**src/rtl/instr_fetch_unit.sv**
```systemverilog
// Fetch stage: turns PC word addresses into {pc, instruction} pairs queued for decode,
// with one outstanding memory read at a time and flush support for taken branches.
module instr_fetch_unit #(
  parameter int ADDR_W = 32,
  parameter int DATA_W = 32,
  parameter int DEPTH  = 2
) (
  input  logic              clk,
  input  logic              rst,
  input  logic [ADDR_W-1:0] pc_in,
  input  logic              pc_valid,
  output logic              pc_ready,
  input  logic              flush,
  output logic              mem_req,
  output logic [ADDR_W-1:0] mem_addr,
  input  logic              mem_ack,
  input  logic [DATA_W-1:0] mem_rdata,
  output logic              ir_valid,
  input  logic              ir_ready,
  output logic [DATA_W-1:0] ir_out,
  output logic [ADDR_W-1:0] ir_pc
);

  localparam int PW = $clog2(DEPTH);
  localparam int CW = PW + 1;

  typedef enum logic [1:0] {IDLE, BUSY, DISCARD} state_t;

  state_t            state;
  logic [CW-1:0]     count;
  logic [PW-1:0]     wptr;
  logic [PW-1:0]     rptr;
  logic [DATA_W-1:0] q_data [DEPTH];
  logic [ADDR_W-1:0] q_pc   [DEPTH];
  logic              push;
  logic              pop;

  // Only accept a new PC with nothing outstanding and guaranteed room, so the queue never overflows.
  assign pc_ready = !rst && (state == IDLE) && !flush && (count < CW'(DEPTH));
  assign push     = (state == BUSY) && mem_ack && !flush;
  assign pop      = ir_valid && ir_ready && !flush;
  assign ir_valid = (count != '0);
  assign ir_out   = q_data[rptr];
  assign ir_pc    = q_pc[rptr];

  always_ff @(posedge clk) begin
    if (rst) begin
      state    <= IDLE;
      mem_req  <= 1'b0;
      mem_addr <= '0;
    end else begin
      case (state)
        IDLE: begin
          if (pc_valid && pc_ready) begin
            mem_addr <= pc_in;
            mem_req  <= 1'b1;
            state    <= BUSY;
          end
        end
        BUSY: begin
          if (mem_ack) begin
            mem_req <= 1'b0;
            state   <= IDLE;
          end else if (flush) begin
            state <= DISCARD;
          end
        end
        DISCARD: begin
          if (mem_ack) begin
            mem_req <= 1'b0;
            state   <= IDLE;
          end
        end
        default: begin
          mem_req <= 1'b0;
          state   <= IDLE;
        end
      endcase
    end
  end

  // Flush voids any push or pop in the same cycle; stale storage is left in place.
  always_ff @(posedge clk) begin
    if (rst) begin
      count <= '0;
      wptr  <= '0;
      rptr  <= '0;
      for (int i = 0; i < DEPTH; i++) begin
        q_data[i] <= '0;
        q_pc[i]   <= '0;
      end
    end else if (flush) begin
      count <= '0;
      wptr  <= '0;
      rptr  <= '0;
    end else begin
      if (push) begin
        q_data[wptr] <= mem_rdata;
        q_pc[wptr]   <= mem_addr;
        wptr         <= wptr + PW'(1);
      end
      if (pop) begin
        rptr <= rptr + PW'(1);
      end
      case ({push, pop})
        2'b10:   count <= count + CW'(1);
        2'b01:   count <= count - CW'(1);
        default: count <= count;
      endcase
    end
  end

endmodule

```
**config.mk**
```make
export PLATFORM = ihp-sg13g2
export DESIGN_NAME = instr_fetch_unit
export DESIGN_NICKNAME = d
export VERILOG_FILES = /design/src/rtl/instr_fetch_unit.sv
export SDC_FILE = /design/constraint.sdc
export NUM_CORES = 1
export LEC_CHECK = 0
export BUFFER_PORTS_ARGS = -buffer_cell sg13g2_buf_2
export CORE_ASPECT_RATIO = 1.75
export CORE_MARGIN = 24
export CORE_UTILIZATION = 40
export DETAILED_ROUTE_END_ITERATION = 10
export PLACE_DENSITY = 0.72
export SYNTH_ARGS = -nofsm -noshare
export SYNTH_HDL_FRONTEND = slang
export SYNTH_SLANG_ARGS = --single-unit
```
**constraint.sdc**
```tcl
create_clock -name clk -period 2.9 [get_ports clk]
set_input_delay 0.145 -clock clk [delete_from_list [all_inputs] [get_ports clk]]
set_output_delay 0.145 -clock clk [all_outputs]
set_load 0.02 [all_outputs]
```
# Word level (Yosys, flattened, before mapping)
# Memory sizes are Yosys's and may differ from the RTL's. A register that Yosys moved wholly into a read port is not among the register bits.
# Cells that the tools add are included.
# classes
add_sub_neg	4
n_lt_le_gt_ge	1
eq_ne	8
muxes	25
n_reduce_logical	20
# op_table
operator	n
32-bit 2-to-1 mux	2
32-bit OR reduction	2
1-bit 2-to-1 mux	16
1-bit logical AND	8
2-bit 2-to-1 mux	4
2-bit one-hot mux with 3 select lines	1
2-bit by 1-bit equality test with 1-bit output (second input constant)	2
2-bit equality test (second input constant)	2
2-bit by 1-bit != test with 1-bit output (second input constant)	2
2-bit one-hot mux with 2 select lines	1
2-bit AND reduction	2
2-bit nonzero test	2
2-bit OR reduction	2
3-bit != test (second input constant)	1
3-bit AND reduction	1
1-bit adder (second input constant)	2
2-bit by 1-bit adder with 2-bit output (second input constant)	1
1-bit logical NOT	2
2-bit logical NOT	1
2-bit < comparator (second input constant)	1
2-bit != test (second input constant)	1
1-bit one-hot mux with 2 select lines	1
2-bit by 1-bit subtractor with 2-bit output (second input constant)	1
# word_totals
ff_bits	39
ram_bits	128
inputBits	70
output_inout_bits	99
elab_cells	66
mem_count	2
# memory_table
memory	words	word_bits	rd	rd_ports_with_merged_regs	write_ports	line	source
q_data	2	32	1	1	2	33	logic [DATA_W-1:0] q_data [DEPTH];
q_pc	2	32	1	1	2	34	logic [ADDR_W-1:0] q_pc [DEPTH];

# Longest topological paths before layout
# Gate-level depths: netlist of the first run.
# logic_depth
ltp_word	9
depth_mapped	6
depth_no_buf	3

# Worst setup path after synthesis of the first run
# Ideal clock, no wire load.
# synth_timing
path_kind	reg2reg
startpoint	reg state[1]
endpoint	mem q_pc[1][21]
setup_ns	0.118
arrival_ns	0.884
required_time_ns	2.782
setup_slack_ns	1.898
stages_incl_launch_ff	7
path_buffers	3
period_less_slack_ns	1.002
cell_sequence	dfrbpq_1 > buf_2 > nor3_2 > nand4_1 > buf_4 > buf_4 > mux2_1
# synth_rtl
element	line	source
start, declared	29	state_t state;
start signal, assigned	48	state <= IDLE;
start signal, assigned	57	state <= BUSY;
start signal, assigned	63	state <= IDLE;
end, declared	34	

==> flow_metrics.py, run 1 <==
metrics = {
    "clock_network": {
        "max-clock-path-buffers": 3,
        "cts.sinks": 168,
        "worst_skew_pair.late_latency_ps": 370,
        "tritoncts.num_buffers": 49,
        "ctsResizeCount": 0,
        "cts_htree_levels": 5,
        "cts_root_buf": "buf_8",
        "cts.reportedPaths.clkPinSlew_ps": 30,
        "tritoncts": "built",
    },
    "final_layout": {
        "antenna_cells": 0,
        "finalInstanceArea_um2": 20000,
        "fin_cells": 1280,
        "layout-area-overhead-vs-synth_pct": 36.2,
        "layout.nets": 1344,
        "post-route-util_pct": 55.4,
        "final_layout_size_suffix_gt1_share_pct": 17.5,
    },
    "timing": {
        "layout_min_cycle_time_ps": 1750,
        "fin_worst_hold_slack_ps": 29.8,
        "setup_tns_ps": 0,
        "final_hold_viol_count": 0,
        "pins_over_slew_limit": 0,
        "slew_headroom_pct": 77.3,
        "max_slew.worst_pin.slew_ps": 568,
        "timing.final.setup_violations": 0,
        "finClkSkew_ps": 8.87,
        "max_freq_ghz": 0.571,
        "rsz0062_at_grt": "no",
        "drv_fanout": 1,
        "layout_worst_path_cycle_share_pct": 60.4,
    },
    "synthesis": {
        "synth_area_leader_cell": "dfrbpq_1",
        "syn-cell-area_um2": 14700,
        "share_of_yosys_cell_area_claimed_by_the_top_area_cell_type_pct": 56.1,
        "synth.yosys.warnings": 1,
        "ys_seq_area_share_pct": 56.1,
        "yosys-top-cells-area": "dfrbpq_1, mux2_1, o21ai_1, nor2b_1, nand4_1",
        "post_synth_inst_count": 800,
        "ys_ff_latch": 168,
        "netlist-cell-type-count": 23,
        "synth_area_per_cell_um2": 18.3,
    },
    "grt": {
        "grt_antenna_before_repair": 0,
        "grt_start_max_net_pins": 17,
        "total_routing_usage_reported_by_global_routing_pct": 7.46,
        "global_route_wire_length_before_repair_mm": 49.3,
        "globalRoute.totalOverflow": 0,
        "vias_in_the_first_global_route": 7105,
    },
    "routing": {
        "drt_first_iter_violations": 350,
        "detailed_routing_iterations_pass_1": 4,
        "routedWlPerCell_um": 25.1,
        "vias_per_cell": 5.29,
        "post-route-drc-count": 0,
        "detail_route.wirelength_mm": 32.1,
        "routed-via-count": 6769,
        "route.antenna.remaining_nets": 0,
    },
    "critical_path": {
        "worstPathRequired_ps": 2760,
        "timing.rr.start": "state[1]",
        "crit_path_top_delay_cell": "dfrbpq_1",
        "cp_slowest_stage_delay_ps": 320,
        "crit_path_end_kind": "primary output",
        "worst_reg_to_reg_path_cell_count": 8,
        "timing.critical_path.arrival_ps": 1610,
        "critical_path_peak_fanout": 8,
        "crit_path_cell_trace": "buf_2 > buf_1 > buf_1 > nand2_1 > o21ai_1 > buf_2",
        "setup.worst_path.class": "reg2out",
        "cp-start-kind": "flop",
    },
    "placed_design": {
        "place_area_um2": 17500,
        "place.detailed.instances": 1165,
        "hpwlAfterDp_mm": 24.7,
        "gp_routability_congestion": 0.524,
        "placement.io_buffers": 168,
    },
    "run_status": {
        "violations": "max-fanout violations",
        "run_status": "finished with violations",
    },
    "hold_path": {
        "holdPathStages": 3,
        "hold_path.startpoint": "ir_ready",
        "min-delay-path-class": "in2reg",
    },
    "floorplanning": {
        "start_util_pct": 40.7,
        "io_pins": 169,
        "die_area_um2": 58100,
        "die_width_um": 193,
        "core.rowCount": 66,
        "fp.coreArea_um2": 36000,
        "fp.dieH_um": 301,
        "tapCellCount": 0,
    },
    "run": {
        "timing.max_cap.violations": 0,
    },
    "power_and_ir_drop": {
        "max-vdd-ir-drop_mv": 4.56,
        "power_density_nw_per_um2": 294,
        "power.leakage_nw": 1150,
    },
}
-- worst max-delay path, delay by kind of cell, from the launching register on --
family                 cells  cell delay [ps]
buffers and inverters      4              760
flip-flops                 1              320
AO/OA/AOI/OAI              1               80
AND/OR/NAND/NOR            1               70
-- repair_timing --
| item | 4_1_cts | 5_1_grt |
|---|---|---|
| endpoints found under the hold margin | 89 | 1 |
| setup buffers | 0 | 0 |
| hold buffers | 57 | 1 |
-- metrics by stage --
step / setup WS, ps / power (mW)
2_1_floorplan: 1900 / 3.33
3_3_place_gp: 1230 / 3.43
3_5_place_dp: 1170 / 3.43
4_1_cts: 1080 / 5.90
5_1_grt: 941 / 6.04
6_report: 1150 / 5.87
-- layout by cell type, fill, tap and decap left out, types with 2 or more instances in the layout --
| cell type | count |
|---|---|
| buf_2 | 172 |
| nand3b_1 | 3 |
| inv_1 | 75 |
| nand4_1 | 66 |
| and2_1 | 5 |
| nor2_1 | 3 |
| a21oi_1 | 5 |
| buf_1 | 94 |
| o21ai_1 | 132 |
| dlygate4sd3_1 | 58 |
| buf_16 | 16 |
| tiehi | 168 |
| nand2_1 | 65 |
| buf_8 | 33 |
| mux2_1 | 97 |
| nor2b_1 | 109 |
| dfrbpq_1 | 168 |
| nor3_1 | 2 |
| xnor2_1 | 2 |
| buf_4 | 2 |
-- report_power, final --
| part | internal (mW) | switching (mW) |
|---|---|---|
| logic | 0.122 | 0.141 |
| clock network | 1.64 | 0.776 |
| registers | 3.17 | 0.0173 |
| total | 4.94 | 0.935 |
-- layer usage --
layer | vias to the layer above | GRT usage, % | routed length (um)
Metal1 | 3625 | - | -
Metal2 | 3025 | 19.6 | 18200
Metal3 | 117 | 11.1 | 13300
Metal4 | 2 | 0 | 523
Metal5 | - | 0 | 14
-- synthesized netlist by cell type --
library cell    n
nand3_1         1
buf_1          39
nor2b_1       109
inv_1          67
dfrbpq_1      168
a21oi_1         5
or2_1           1
mux2_1         97
nor3_1          2
nor2_1          3
buf_4           5
and2_1          5
a22oi_1         1
nand2_1        65
and4_1          1
tiehi           1
buf_2          21
xnor2_1         2
nor3_2          1
nand4_1        66
o21ai_1       132
buf_8           5
nand3b_1        3
-- flip-flops by register name (all words and copies together) (netlist names), named ones only --
register  cells
mem_addr     32
q_pc         64
state         2
rptr          1
mem_req       1
q_data       64
wptr          1
count         2
-- worst paths after layout --
| path | slack, ps | endpoint |
|---|---|---|
| worst max register to register | 1190 | q_data[0][16] |
| worst min register to register | 300 | q_data[0][27] |
| worst max-delay path | 1150 | ir_pc[9] |
| worst min-delay path | 30 | count[1] |
-- cell families after synthesis --
logic type | Yosys count | synth area share [%]
and+or+nand+nor | 257 | 16.0
DFF | 168 | 56.1
AOI/OAI and AO/OA | 138 | 8.55
buffers and inverters | 137 | 7.02
muxes | 97 | 12.0
xor gates and xnor gates | 2 | 0.198
other | 1 | 0.0495
-- area by class of cell --
cell class / instances / area, um2
sequential: 168 / 8230
timing repair buffer: 326 / 3220
tie: 168 / 1220
clock buffer: 49 / 1500
multi-input combinational: 494 / 5390
inverter: 67 / 365
clock inverter: 8 / 43.5
fill: 1923 / 16100
Note: power is estimated with default switching activity, not from simulation.
==> run 2, diff against run 1 <==
--- a/config.mk
+++ b/config.mk
@@ -5,12 +5,13 @@
 export SDC_FILE = /design/constraint.sdc
 export NUM_CORES = 1
 export LEC_CHECK = 0
+export ABC_AREA = 1
 export BUFFER_PORTS_ARGS = -buffer_cell sg13g2_buf_2
 export CORE_ASPECT_RATIO = 1.75
 export CORE_MARGIN = 24
 export CORE_UTILIZATION = 40
 export DETAILED_ROUTE_END_ITERATION = 10
-export PLACE_DENSITY = 0.72
+export PLACE_DENSITY = 0.74
 export SYNTH_ARGS = -nofsm -noshare
 export SYNTH_HDL_FRONTEND = slang
 export SYNTH_SLANG_ARGS = --single-unit
==> constraint.sdc (replaced) <==
create_clock -name clk -period 1.4 [get_ports clk]
set_input_delay 0.07 -clock clk [delete_from_list [all_inputs] [get_ports clk]]
set_output_delay 0.07 -clock clk [all_outputs]
set_load 0.02 [all_outputs]
==> run 2 against run 1 <==
The run still ends with max-fanout violations unresolved. Worst setup slack got worse by 1000 ps. Final cell count rose by 5.2%. Non-clock buffer count fell by 1. Sequential share of layout area rose by 0.94 points. Power rose by 110%. Routed wire length fell by 5.5%. Critical path type unchanged. Largest cell class unchanged. Largest power group unchanged.
==> flow_metrics.py, run 2 <==
metrics = {
    "floorplanning": {
        "fp.dieH_um": 299,
        "die_area_um2": 57100,
        "tapCellCount": 0,
        "fp.coreArea_um2": 35100,
        "die_width_um": 191,
        "start_util_pct": 40.8,
        "io_pins": 169,
        "core.rowCount": 65,
    },
    "timing": {
        "setup_ws_ps": 132,
        "slew_headroom_pct": 90.2,
        "layout_min_cycle_time_ps": 1270,
        "drv_fanout": 1,
        "fin_worst_hold_slack_ps": 106,
        "final_hold_viol_count": 0,
        "rsz0062_at_grt": "no",
        "finClkSkew_ps": 8.70,
        "max_freq_ghz": 0.789,
        "timing.final.setup_violations": 0,
        "max_slew.worst_pin.slew_ps": 245,
        "layout_worst_path_cycle_share_pct": 90.5,
        "pins_over_slew_limit": 0,
        "setup_tns_ps": 0,
    },
    "critical_path": {
        "critical-path-top-delay-family": "buffers and inverters",
        "crit_path_end_kind": "primary output",
        "critical_path_peak_fanout": 8,
        "cell_occurring_most_often_along_the_worst_timing_path": "buf_8",
        "setup.worst_path.class": "reg2out",
        "cp_slowest_stage_delay_ps": 220,
        "crit_path_top_delay_cell": "dfrbpq_2",
        "crit_path_cell_trace": "buf_8 > buf_8 > buf_1 > nand2_1 > o21ai_1 > buf_2",
        "timing.critical_path.arrival_ps": 1200,
        "worstPathRequired_ps": 1330,
        "crit_buf_inv": 4,
        "cp-start-kind": "flop",
    },
    "routing": {
        "vias_per_cell": 4.95,
        "routed-via-count": 6666,
        "route.antenna.remaining_nets": 0,
        "post-route-drc-count": 0,
        "drt_first_iter_violations": 309,
        "detail_route.wirelength_mm": 30.3,
        "routedWlPerCell_um": 22.5,
        "detailed_routing_iterations_pass_1": 4,
    },
    "final_layout": {
        "post-route-util_pct": 55.6,
        "layout.nets": 1410,
        "antenna_cells": 0,
        "final_layout_size_suffix_gt1_share_pct": 23.1,
        "commonest_non_fill_non_tap_cell_in_the_layout": "o21ai_1",
        "largest_registers": "q_data x64, q_pc x64, mem_addr x32",
        "finalInstanceArea_um2": 19500,
        "layout-area-overhead-vs-synth_pct": 36.2,
        "fin_cells": 1346,
        "most_frequent_cells_in_the_layout": "o21ai_1, buf_2, tiehi",
    },
    "synthesis": {
        "syn-cell-area_um2": 14300,
        "post_synth_inst_count": 850,
        "netlist-cell-type-count": 23,
        "share_of_yosys_cell_area_claimed_by_the_top_area_cell_type_pct": 57.4,
        "ys_seq_area_share_pct": 57.4,
        "yosys-top-cells-area": "dfrbpq_1, o21ai_1, nand2_1, inv_1, nand2_2",
        "post_synth_most_frequent_cells": "o21ai_1, dfrbpq_1, nand2_1",
        "synth.yosys.warnings": 1,
        "synthMostInstantiatedCell": "o21ai_1",
        "ys_ff_latch": 168,
        "synth_area_per_cell_um2": 16.9,
        "synthFlopType": "dfrbpq_1",
        "synth_area_leader_cell": "dfrbpq_1",
    },
    "grt": {
        "global_route_wire_length_before_repair_mm": 46.2,
        "globalRoute.totalOverflow": 0,
        "vias_in_the_first_global_route": 6832,
        "total_routing_usage_reported_by_global_routing_pct": 7.17,
        "grt_antenna_before_repair": 0,
        "grt_start_max_net_pins": 17,
    },
    "run_status": {
        "violations": "max-fanout violations",
        "run_status": "finished with violations",
    },
    "clock_network": {
        "max-clock-path-buffers": 3,
        "cts.reportedPaths.clkPinSlew_ps": 30,
        "cts.sinks": 168,
        "cts_root_buf": "buf_8",
        "tritoncts.num_buffers": 49,
        "tritoncts": "built",
        "worst_skew_pair.late_latency_ps": 370,
        "cts_htree_levels": 5,
    },
    "placed_design": {
        "place.detailed.instances": 1220,
        "gp_routability_congestion": 0.528,
        "hpwlAfterDp_mm": 23.5,
        "place_area_um2": 16900,
        "placement.io_buffers": 168,
        "dp_slack_ps": 202,
    },
    "run": {
        "timing.max_cap.violations": 0,
    },
    "hold_path": {
        "min-delay-path-class": "in2reg",
    },
    "power_and_ir_drop": {
        "total_switching_power_mw": 1.92,
        "max-vdd-ir-drop_mv": 24.0,
        "report.power.total_mw": 12.1,
        "power.switching_fraction_pct": 15.8,
        "power_density_nw_per_um2": 622,
        "power.leakage_nw": 1110,
        "p_seq_share_pct": 54.4,
        "power_frac_comb_pct": 4.4,
        "power.internal_mw": 10.2,
        "clockPowerShare_pct": 41.2,
    },
}
==> run 2: path summary, 6_finish.rpt <==
path                 from      endpoint  slack, ps  cells after the start
max                  flop      ir_pc[1]        130                      6
min              pc_valid  mem_addr[31]        110                      4
max reg2reg      state[1]    q_pc[1][7]        190                      7
min reg2reg  q_data[1][8]  q_data[1][8]        290                      2
==> run 2: cell type report <==
| class | count | area, um2 |
|---|---|---|
| Sequential cell | 168 | 8230 |
| Multi-Input combinational cell | 490 | 4320 |
| Fill cell | 1895 | 15600 |
| Clock inverter | 8 | 43.5 |
| Tie cell | 168 | 1220 |
| Timing Repair Buffer | 325 | 3450 |
| Inverter | 138 | 767 |
| Clock buffer | 49 | 1500 |
==> run 2: routing by layer <==
| metal | vias to the layer above | wire length [um] | global-route usage [%] |
|---|---|---|---|
| Metal5 | - | 0 | 0 |
| Metal4 | 0 | 763 | 0.0619 |
| Metal3 | 108 | 12200 | 10.5 |
| Metal2 | 2909 | 17300 | 19.0 |
| Metal1 | 3649 | - | - |
==> run 2: kinds of logic (layout without fill, tap and decap cells) <==
logic type             after synthesis  count (layout)  synth area share (%)
AND/OR/NAND/NOR                    224             224                  13.2
flip-flops                         168             168                  57.4
AO/OA/AOI/OAI                      263             263                  16.6
other                                1             168                0.0506
buffers and inverters              191             520                  12.5
XOR/XNOR                             3               3                 0.304
==> run 2: power groups by stage <==
stage               Sequential (mW)  Clock, mW  Combinational (mW)
finish                         6.61       5.00               0.532
global route                   6.61       5.32               0.584
CTS                            6.61       5.10               0.523
detailed placement             6.66          0               0.404
global placement               6.66          0               0.399
floorplan                      6.68          0               0.251
==> run 2: timing repair <==
action,CTS,global route
endpoints found under the setup margin,0,25
hold buffers,69,0
gates resized for setup,0,2
endpoints found under the hold margin,105,0
setup buffers,0,0
==> run 2: worst min-delay path, stage by stage <==
cell,delay (ps)
buf_2,60
nand3_1,50
buf_1,170
a21oi_1,90
==> run 3, diff against run 2 <==
--- a/config.mk
+++ b/config.mk
@@ -5,13 +5,14 @@
 export SDC_FILE = /design/constraint.sdc
 export NUM_CORES = 1
 export LEC_CHECK = 0
-export ABC_AREA = 1
 export BUFFER_PORTS_ARGS = -buffer_cell sg13g2_buf_2
+export CELL_PAD_IN_SITES_DETAIL_PLACEMENT = 0
+export CELL_PAD_IN_SITES_GLOBAL_PLACEMENT = 1
 export CORE_ASPECT_RATIO = 1.75
 export CORE_MARGIN = 24
 export CORE_UTILIZATION = 40
 export DETAILED_ROUTE_END_ITERATION = 10
-export PLACE_DENSITY = 0.74
+export PLACE_DENSITY = 0.87
 export SYNTH_ARGS = -nofsm -noshare
 export SYNTH_HDL_FRONTEND = slang
 export SYNTH_SLANG_ARGS = --single-unit
==> run 3 against run 2 <==
The flow still finishes with violations (max-fanout violations). Cell area increased by 4.2%. Clock power about the same. Sequential share of layout area decreased by 1.7 points. Non-clock buffer count rose by 23. First-iteration DRC count is 28% higher. Via count shrank 0.29%. Register-to-register slack lost 40 ps. Final cell count fell by 3.3%. Sequential power is essentially flat. Highest routed layer is now Metal5.
==> flow_metrics.py, run 3 (synthesis results as in run 1) <==
metrics = {
    "clock_network": {
        "cts_htree_levels": 5,
        "cts.sinks": 168,
        "cts_root_buf": "buf_8",
        "tritoncts": "built",
        "worst_skew_pair.late_latency_ps": 370,
        "max-clock-path-buffers": 3,
        "cts.repair_timing.setup_buffer_count": 0,
        "cts.reportedPaths.clkPinSlew_ps": 30,
        "tritoncts.num_buffers": 49,
    },
    "timing": {
        "max_freq_ghz": 0.778,
        "fin_worst_hold_slack_ps": 82.6,
        "rsz0062_at_grt": "no",
        "setup_ws_ps": 115,
        "max_slew.worst_pin.slew_ps": 261,
        "final_hold_viol_count": 0,
        "timing.final.setup_violations": 0,
        "slew_headroom_pct": 89.6,
        "setup_tns_ps": 0,
        "layout_worst_path_cycle_share_pct": 91.8,
        "drv_fanout": 1,
        "pins_over_slew_limit": 0,
        "finClkSkew_ps": 6.08,
        "layout_min_cycle_time_ps": 1290,
    },
    "final_layout": {
        "largest_registers": "q_data x64, q_pc x64, mem_addr x32",
        "post-route-util_pct": 56.5,
        "commonest_non_fill_non_tap_cell_in_the_layout": "buf_2",
        "most_frequent_cells_in_the_layout": "buf_2, tiehi, dfrbpq_1",
        "final_layout_size_suffix_gt1_share_pct": 19.0,
        "fin_cells": 1302,
        "layout.nets": 1366,
        "layout-area-overhead-vs-synth_pct": 38.8,
        "finalInstanceArea_um2": 20400,
        "antenna_cells": 0,
    },
    "critical_path": {
        "timing.rr.start": "state[1]",
        "critical_path_peak_fanout": 8,
        "cp_slowest_stage_delay_ps": 220,
        "critical_path.endpoint": "pc_ready",
        "crit_path_end_kind": "primary output",
        "crit_path_cell_trace": "nor3_2 > buf_4 > buf_1 > and2_1 > buf_2",
        "timing.critical_path.arrival_ps": 1220,
        "worst_reg_to_reg_path_cell_count": 6,
        "crit_path_top_delay_cell": "dfrbpq_1",
        "cp-start-kind": "flop",
        "worstSetupStartpoint": "state[1]",
        "worstPathRequired_ps": 1330,
        "ff2ff_setup_slack_ps": 150,
        "setup.worst_path.class": "reg2out",
        "reg_to_reg_critical_path_endpoint": "q_pc[0][3]",
    },
    "power_and_ir_drop": {
        "power_density_nw_per_um2": 599,
        "power.switching_fraction_pct": 15.8,
        "report.power.total_mw": 12.2,
        "max-vdd-ir-drop_mv": 11.8,
        "power.leakage_nw": 1120,
        "total_switching_power_mw": 1.93,
        "power.internal_mw": 10.3,
        "p_seq_share_pct": 54.2,
        "clockPowerShare_pct": 41.1,
        "power_frac_comb_pct": 4.7,
    },
    "placed_design": {
        "dp_slack_ps": 153,
        "hpwlAfterDp_mm": 24.6,
        "place.detailed.instances": 1177,
        "gp_routability_congestion": 0.517,
        "place_area_um2": 17700,
        "placement.io_buffers": 168,
    },
    "routing": {
        "detail_route.wirelength_mm": 31.3,
        "routed-wl-metal4_um": 672,
        "routed-via-count": 6647,
        "routedWlPerCell_um": 24.0,
        "vias_per_cell": 5.11,
        "routedLengthmetal2_mm": 17.5,
        "highest-signal-layer": "Metal5",
        "drt_first_iter_violations": 395,
        "post-route-drc-count": 0,
        "detailed_routing_iterations_pass_1": 4,
        "route.antenna.remaining_nets": 0,
        "metal3WireLength_mm": 13.1,
    },
    "floorplanning": {
        "io_pins": 169,
        "tapCellCount": 0,
        "start_util_pct": 40.7,
        "fp.dieH_um": 301,
        "core.rowCount": 66,
        "die_area_um2": 58100,
        "die_width_um": 193,
        "fp.coreArea_um2": 36000,
    },
    "grt": {
        "grt_start_max_net_pins": 17,
        "total_routing_usage_reported_by_global_routing_pct": 7.33,
        "grt_antenna_before_repair": 0,
        "vias_in_the_first_global_route": 6991,
        "global_route_wire_length_before_repair_mm": 48.0,
        "globalRoute.totalOverflow": 0,
    },
    "run": {
        "timing.max_cap.violations": 0,
    },
    "hold_path": {
        "hold_path.startpoint": "pc_valid",
        "holdPathStages": 4,
        "min-delay-path-class": "in2reg",
    },
    "run_status": {
        "run_status": "finished with violations",
        "violations": "max-fanout violations",
    },
}
## run 3: cell count changes in the layout (fill, tap and decap cells not counted), sizes merged, moves of 4 or more
cell   delta
mux2     +97
and2      +4
nand2   -140
nor2b   +109
inv      -71
buf      +24
nand4    +66
o21ai    -93
nor2      -6
a21oi    -33
## run 3: layout make-up
cell class | count | area, um2
fillers | 1942 | 15700
clock buffers | 49 | 1500
inverters | 67 | 365
repair buffers | 348 | 3600
tie cells | 168 | 1220
multi-input cells | 494 | 5390
flip-flops and latches | 168 | 8230
clock inverters | 8 | 43.5
## run 3: power by group through the flow
stage	combinational, mW	sequential (mW)	clock [mW]
floorplan	0.228	6.68	0
detailed placement	0.450	6.67	0
finish	0.571	6.61	5.01
global placement	0.447	6.66	0
global route	0.625	6.61	5.29
CTS	0.566	6.61	5.07
## run 3: how the worst min path moves through the flow
stage,slack [ps],endpoint
4_1_cts,60,mem_addr[15]
6_report,80,mem_addr[15]
2_1_floorplan,170,q_data[0][0]
5_1_grt,70,mem_addr[15]
3_5_place_dp,250,q_data[0][19]
3_3_place_gp,250,q_data[0][5]
## run 3: what timing repair did
action | 4_1_cts | 5_1_grt
hold endpoints to repair | 104 | 0
gates cloned | 0 | 0
hold buffers | 68 | 0
pin swaps | 0 | 2
resized for setup | 2 | 7
endpoints found under the setup margin | 20 | 15
## run 3: worst max-delay path: cells and delay by family (launching register included)
kind	cells	cell delay, ps
AND/OR/NAND/NOR	2	250
flip-flops	1	220
buffers and inverters	3	380
## run 3: routing by layer
layer | GRT usage, % | vias up
Metal1 | - | 3670
Metal2 | 19.1 | 2876
Metal3 | 11.0 | 99
Metal4 | 0.130 | 2
Metal5 | 0 | -
